**src/rtl/dose_counter_multi.sv**
```systemverilog
// -----------------------------------------------------------------------------
// dose_counter_multi
//
// N-channel grain dosing counter. Every channel owns a grain sensor, a valve
// enable and a small IDLE/RUN/DONE controller. The sensor is synchronised,
// glitch-filtered, and each accepted rising edge of the filtered level adds one
// to the channel count while the channel is dosing. The dose ends when the
// count reaches the target latched at start, or when the channel is aborted.
//
// Command semantics: start and abort are level inputs sampled on every rising
// clock edge; there is no ready/acknowledge. A start is taken only in IDLE
// (abort wins over start on the same edge) and is ignored in RUN and DONE. An
// abort is acted on only in RUN. The outcome of a dose is reported by a
// one-cycle done or aborted pulse; valve_on and busy are plain status levels.
//
// Parameters:
//   CHANNELS       number of independent dosing channels (1..16)
//   WIDTH          width of the per-channel target and count
//   SYNC_STAGES    synchroniser depth on each sensor input (>=2)
//   FILTER_CYCLES  consecutive disagreeing cycles before the filtered level
//                  flips (>=1)
//
// Ports:
//   clk        in   system clock, all logic on the rising edge
//   reset      in   asynchronous active-low reset
//   start      in   [CHANNELS]        per-channel dose request
//   abort      in   [CHANNELS]        per-channel abort
//   sensor_in  in   [CHANNELS]        raw asynchronous grain sensor pulses
//   target     in   [CHANNELS*WIDTH]  per-channel target, channel i at
//                                     [i*WIDTH +: WIDTH]
//   valve_on   out  [CHANNELS]        valve enable, high only in RUN
//   count      out  [CHANNELS*WIDTH]  accepted pulses of current/last dose
//   done       out  [CHANNELS]        one-cycle pulse when a dose completes
//   aborted    out  [CHANNELS]        one-cycle pulse when a dose is aborted
//   busy       out  1                 OR of all channels in RUN
//
// Debug: the per-channel controller state is visible on the internal array
// chan_state, which also drives busy.
// -----------------------------------------------------------------------------
module dose_counter_multi #(
   parameter int CHANNELS      = 4,
   parameter int WIDTH         = 8,
   parameter int SYNC_STAGES   = 2,
   parameter int FILTER_CYCLES = 4
) (
   input  logic                      clk,
   input  logic                      reset,
   input  logic [CHANNELS-1:0]       start,
   input  logic [CHANNELS-1:0]       abort,
   input  logic [CHANNELS-1:0]       sensor_in,
   input  logic [CHANNELS*WIDTH-1:0] target,
   output logic [CHANNELS-1:0]       valve_on,
   output logic [CHANNELS*WIDTH-1:0] count,
   output logic [CHANNELS-1:0]       done,
   output logic [CHANNELS-1:0]       aborted,
   output logic                      busy
);

   typedef enum logic [1:0] {
      ST_IDLE = 2'd0,
      ST_RUN  = 2'd1,
      ST_DONE = 2'd2
   } state_t;

   // The filter counter only has to hold 0..FILTER_CYCLES-1: the cycle that
   // would make it reach FILTER_CYCLES flips the level and clears it instead.
   localparam int             FCW       = (FILTER_CYCLES > 1) ? $clog2(FILTER_CYCLES) : 1;
   localparam logic [FCW-1:0] FILT_LAST = FCW'(FILTER_CYCLES - 1);

   // Per-channel controller state, exported for observation and used for busy.
   state_t chan_state [CHANNELS];

   for (genvar gi = 0; gi < CHANNELS; gi++) begin : g_chan

      // ---------------------------------------------------------------
      // Sensor front end: synchroniser, persistence filter, edge detect
      // ---------------------------------------------------------------
      logic [SYNC_STAGES-1:0] sync_q;
      logic                   synced;
      logic                   filt_q;
      logic                   filt_prev_q;
      logic [FCW-1:0]         filt_cnt_q;
      logic                   accept;

      assign synced = sync_q[SYNC_STAGES-1];
      // One-cycle strobe on a 0->1 move of the filtered level.
      assign accept = filt_q & ~filt_prev_q;

      always_ff @(posedge clk or negedge reset) begin : p_filter
         if (!reset) begin
            sync_q      <= '0;
            filt_q      <= 1'b0;
            filt_prev_q <= 1'b0;
            filt_cnt_q  <= '0;
         end else begin
            sync_q      <= {sync_q[SYNC_STAGES-2:0], sensor_in[gi]};
            filt_prev_q <= filt_q;
            // The filter runs in every controller state, so a sensor that is
            // already high when a dose starts is already reflected in filt_q
            // and cannot produce an edge.
            if (synced != filt_q) begin
               if (filt_cnt_q == FILT_LAST) begin
                  filt_q     <= ~filt_q;
                  filt_cnt_q <= '0;
               end else begin
                  filt_cnt_q <= filt_cnt_q + FCW'(1);
               end
            end else begin
               filt_cnt_q <= '0;
            end
         end
      end

      // ---------------------------------------------------------------
      // Dose controller
      // ---------------------------------------------------------------
      state_t           state_q;
      logic [WIDTH-1:0] tgt_in;
      logic [WIDTH-1:0] tgt_q;
      logic [WIDTH-1:0] count_q;
      logic [WIDTH-1:0] count_next;
      logic             valve_q;
      logic             done_q;
      logic             aborted_q;

      assign tgt_in     = target[gi*WIDTH +: WIDTH];
      assign count_next = count_q + WIDTH'(1);

      always_ff @(posedge clk or negedge reset) begin : p_fsm
         if (!reset) begin
            state_q   <= ST_IDLE;
            tgt_q     <= '0;
            count_q   <= '0;
            valve_q   <= 1'b0;
            done_q    <= 1'b0;
            aborted_q <= 1'b0;
         end else begin
            done_q    <= 1'b0;
            aborted_q <= 1'b0;
            case (state_q)
               ST_IDLE: begin
                  if (!abort[gi] && start[gi]) begin
                     tgt_q   <= tgt_in;
                     count_q <= '0;
                     if (tgt_in != '0) begin
                        state_q <= ST_RUN;
                        valve_q <= 1'b1;
                     end else begin
                        // Nothing to dispense: report completion without
                        // ever opening the valve.
                        state_q <= ST_DONE;
                     end
                  end
               end

               ST_RUN: begin
                  if (abort[gi]) begin
                     // Abort takes priority over a pulse on the same edge,
                     // so the count keeps its pre-abort value.
                     state_q   <= ST_IDLE;
                     valve_q   <= 1'b0;
                     aborted_q <= 1'b1;
                  end else if (accept) begin
                     count_q <= count_next;
                     // Close the valve on the very edge that writes the
                     // final count. The count stops at the target, so it
                     // never wraps even for an all-ones target.
                     if (count_next == tgt_q) begin
                        state_q <= ST_DONE;
                        valve_q <= 1'b0;
                     end
                  end
               end

               ST_DONE: begin
                  done_q  <= 1'b1;
                  state_q <= ST_IDLE;
               end

               default: begin
                  state_q <= ST_IDLE;
                  valve_q <= 1'b0;
               end
            endcase
         end
      end

      assign chan_state[gi]              = state_q;
      assign valve_on[gi]                = valve_q;
      assign done[gi]                    = done_q;
      assign aborted[gi]                 = aborted_q;
      assign count[gi*WIDTH +: WIDTH]    = count_q;
   end

   always_comb begin
      busy = 1'b0;
      for (int c = 0; c < CHANNELS; c++) begin
         if (chan_state[c] == ST_RUN) begin
            busy = 1'b1;
         end
      end
   end

endmodule

```
**config.mk**
```make
export PLATFORM = ihp-sg13g2
export DESIGN_NAME = dose_counter_multi
export DESIGN_NICKNAME = d
export VERILOG_FILES = /design/src/rtl/dose_counter_multi.sv
export SDC_FILE = /design/constraint.sdc
export NUM_CORES = 1
export LEC_CHECK = 0
export BUFFER_PORTS_ARGS = -buffer_cell sg13g2_buf_2
export CAP_MARGIN = 30
export CORE_UTILIZATION = 55
export CTS_BUF_LIST = sg13g2_buf_16
export CTS_CLUSTER_SIZE = 6
export DETAILED_ROUTE_END_ITERATION = 10
export GPL_TIMING_DRIVEN = 0
export PLACE_DENSITY_LB_ADDON = 0.1
export SYNTH_ARGS = -nofsm -noshare
export SYNTH_HDL_FRONTEND = slang
export SYNTH_SLANG_ARGS = --single-unit
```
**constraint.sdc**
```tcl
create_clock -name clk -period 3.1 [get_ports clk]
set_clock_uncertainty 0.1 [all_clocks]
set_input_delay 0.155 -clock clk [delete_from_list [all_inputs] [get_ports clk]]
set_output_delay 0.155 -clock clk [all_outputs]
set_load 0.02 [all_outputs]
```
## Word-level counts from Yosys, hierarchy flattened

Cells that the tools add are included.

- Register bits: 108
- Input port bits: 46
- Output and inout port bits: 45
- Word-level logic and storage cells: 236

- Add/sub/neg operators: 8
- Equality and inequality tests: 44
- Muxes and demuxes: 88
- Bitwise gates (word level): 16
- Reductions and logical operators: 40

Operators by type and width:

| cell | number |
|---|---|
| $mux W8 | 12 |
| $pmux W8 S2 | 4 |
| $mux W2 | 28 |
| $mux W1 | 36 |
| $add A8 B1 Y8 const B | 4 |
| $eq A8 B8 Y1 | 4 |
| $ne A2 B2 Y1 const B | 16 |
| $reduce_bool A8 Y1 | 4 |
| $ne A3 B3 Y1 const B | 8 |
| $reduce_and A5 Y1 | 4 |
| $eq A2 B2 Y1 const B | 8 |
| $pmux W2 S2 | 4 |
| $reduce_and A2 Y1 | 8 |
| $reduce_and A4 Y1 | 4 |
| $not A1 Y1 | 12 |
| $pmux W1 S3 | 4 |
| $reduce_and A3 Y1 | 4 |
| $add A2 B1 Y2 const B | 4 |
| $eq A2 B1 Y1 const B | 4 |
| $logic_not A2 Y1 | 4 |
| $reduce_bool A2 Y1 | 4 |
| $and A1 B1 Y1 | 4 |
| $logic_and A1 B1 Y1 | 4 |
| $logic_not A1 Y1 | 4 |
| $ne A1 B1 Y1 | 4 |

## Depth between registers and ports, before layout

- Depth in word-level cells: 6
- Mapped depth: 9

## Worst setup path after synthesis

OpenSTA, ideal clock, no wires.

- Kind: register to register
- From: register g_chan[1].count_q[0]
- To: register g_chan[1].valve_q
- Data arrival time: 1180 ps
- Slack: 1693 ps
- Stages on the path, launching flop included: 10
- Path buffers: 3
- Period minus slack after synthesis: 1407 ps
- Cell sequence: dfrbpq_1 > buf_16 > and4_1 > buf_8 > and3_1 > buf_8 > xnor2_1 > nand3_1 > o21ai_1 > a22oi_1

- Word-level cells in the longest chain between the ends: 4

Ends and longest elaborated chain:

| what | RTL line | source |
|---|---|---|
| start: declaration | 120 | `logic [WIDTH-1:0] count_q;` |
| start signal: assignment | 164 | `count_q <= count_next;` |
| $add A8 B1 Y8 | 127 | `assign count_next = count_q + WIDTH'(1);` |
| $eq A8 B8 Y1 | 168 | `if (count_next == tgt_q) begin` |
| $ne A3 B3 Y1 (no source line) | -- |  |
| $reduce_and A5 Y1 (no source line) | -- |  |
| end signal: assignment | 134 | `valve_q <= 1'b0;` |
| end signal: assignment | 170 | `valve_q <= 1'b0;` |
| end signal: assignment | 182 | `valve_q <= 1'b0;` |
| end: declaration | 122 | `logic valve_q;` |

Every way passes these cells.
A chain may end at the register's enable or synchronous reset.

## Worst setup path in the final report

Same ends and word-level chain as after synthesis.

==> results.toml <==
[clocking]
insertion_delay_ps = 210
htree_num_levels = 4
cts_tree = "done"
cts_buffer_depth = 2
cts_sinks = 108
path_clk_slew_ps = 30
cts_made_buffers = 17
root_buffer = "buf_16"
cts.repair.resized = 0

[critical_path]
path_class = "reg -> reg"
critPathMaxFanout = 8
crit_arrival_ps = 1630
required_ps = 3080
r2r_start = "g_chan[1].count_q[0]"
r2r_end = "g_chan[1].valve_q"
r2r_slack_ps = 1450
cp-end-kind = "flip-flop"
rr_worst_depth = 10
critPathLaunchType = "flip-flop"

[yosys]
yosys_register_bits = 108
synth-warning-count = 1
yosysMostFrequentCell = "dfrbpq_1"
synth_nets = 603
ys_types = 35
ys_seq_area_frac = 0.526
netlist_top_cells_count = "108 x dfrbpq_1, 63 x o21ai_1, 51 x nor2_1"
synth-main-ff-cell = "dfrbpq_1"
yosysTopAreaCell = "dfrbpq_1"
synth_cells = 557
syn_area_um2 = 10100
synth.area.top_cells = "dfrbpq_1 53%, mux2_1 7.9%, o21ai_1 5.7%, xnor2_1 4.0%, nor2_1 3.7%"
synth_top_area_share = 0.526
syn_avg_cell_area_um2 = 18.1

[grt]
grt_pass1_vias = 4379
grt_pass1_wl_um = 27700
grt_max_degree = 17
track_usage = 0.0832
grt_overflow = 0
antenna_found_initial = 0

[sta]
tightest_slew_ps = 364
max_freq_ghz = 0.606
tns_ps = 0
drv_fanout = 1
setup_violations = 0
finalWorstSetupSlack_ps = 1450
hold_viol = 0
rsz0062_at_grt = "no"
hold_ws_ps = 20.1
relSlewSlack = 0.855
min_period_ps = 1650
fin_crit_sh = 0.532
slew_viol_final = 0

[routing]
wl_metal2_um = 9410
firstDrtPassIters = 5
vias_per_cell = 6.09
avgRoutedWirePerCell_um = 25.1
wl_metal4_um = 683
postRouteAntennaNets = 0
drt_drc_violations_left = 0
via_count = 4268
wl_metal3_um = 7480
drt_iter0_drc = 205
wirelength_um = 17600

[placement]
portBuffers = 90
dp_slack_ps = 1470
gp_congestion = 0.496
dp_hpwl_um = 13600

[run]
maxCapViolCount = 0

[floorplanning]
io_pins = 91
core_um2 = 17800
start_util = 0.564
taps = 0
chipWidth_um = 170
die_area_um2 = 29000
rows = 35
die_h_um = 170

[final_layout]
syn2layout_area_growth_pct = 18.9
nets = 745
drive_gt1_frac = 0.193
fillers = 833
n_antenna_cell = 0
finish.utilization = 0.670

[pwr]
p_leak_nw = 458
p_per_area_nw_per_um2 = 343
ir_drop_uv = 6060

[worst_hold_path]
hold_class = "in -> reg"
min_to = "g_chan[2].aborted_q"
hp-start = "abort[2]"
hold_path_depth = 3

[status]
violations = "max-fanout violations"
outcome = "finished, violations left"
[worst max-delay path, stage by stage, from the launching register on]
cell	delay (ps)
dfrbpq_1	220
buf_16	90
buf_1	160
and4_1	190
buf_8	90
and3_1	140
buf_8	80
xnor2_1	90
nand3_1	150
o21ai_1	130
a22oi_1	80
[worst max path at each step]
stage | start | endpoint
4_1_cts | g_chan[1].count_q[0] | g_chan[1].valve_q
3_5_place_dp | g_chan[1].count_q[0] | g_chan[1].state_q[1]
5_1_grt | g_chan[1].count_q[0] | g_chan[1].state_q[1]
2_1_floorplan | g_chan[1].count_q[0] | g_chan[1].valve_q
6_report | g_chan[1].count_q[0] | g_chan[1].valve_q
3_3_place_gp | reset | g_chan[0].count_q[6]
[per-stage QoR]
step | power, mW | cell area, um2 | instances
2_1_floorplan | 2.73 | 10100 | 557
3_3_place_gp | 2.89 | 10900 | 647
3_5_place_dp | 2.92 | 11100 | 674
4_1_cts | 4.13 | 12000 | 701
5_1_grt | 4.25 | 12000 | 701
6_report | 4.10 | 12000 | 701
[final cells by class]
cell class,count,area (um2),area share
sequential,108,5290,0.442
clock buffer,17,771,0.0645
multi-input combinational,382,4050,0.339
buffer,46,601,0.0502
inverter,21,114,0.00956
clock inverter,4,21.8,0.00182
timing repair buffer,123,1110,0.0928
[power by group]
part	switching [mW]	internal [mW]
clock network	0.389	0.795
logic	0.282	0.332
registers	0.110	2.19
[logic make-up after synthesis]
group,count (synthesis),synth area share
DFF,108,0.526
xor gates and xnor gates,35,0.0505
buffers and inverters,67,0.0711
and+or+nand+nor,205,0.180
muxes,44,0.0794
AOI/OAI and AO/OA,98,0.0929
[layout by cell type (no fill, tap or decap), types with 9 or more instances in the layout]
cell type	instances
o21ai_1	63
nand2_1	40
dfrbpq_1	108
inv_1	25
xnor2_1	28
buf_2	96
a21oi_1	24
buf_8	12
nor4_1	12
nand4_1	9
buf_16	18
mux2_1	44
nand3_1	17
nor2_1	51
buf_1	51
nor2b_1	11
nand2b_1	31
[sequential cells by signal, indices dropped and copies added, names as in the netlist]
signal and cells:
g_chan.count_q 32, g_chan.filt_cnt_q 8, g_chan.done_q 4, g_chan.sync_q 8, g_chan.filt_prev_q 4, g_chan.state_q 8, g_chan.filt_q 4, g_chan.tgt_q 32
g_chan.aborted_q 4, g_chan.valve_q 4
[routing by layer]
| layer | track usage | vias to the layer above | part of all wire |
|---|---|---|---|
| Metal5 | 0 | - | 0 |
| Metal2 | 0.216 | 1912 | 0.54 |
| Metal3 | 0.126 | 104 | 0.43 |
| Metal1 | - | 2252 | - |
| Metal4 | 0 | 0 | 0.039 |
[repair_timing]
action / in CTS / in global routing
hold buffers: 6 / 0
hold endpoints to repair: 6 / 0
setup buffers: 0 / 0
Power figures use the tool's default switching activity.
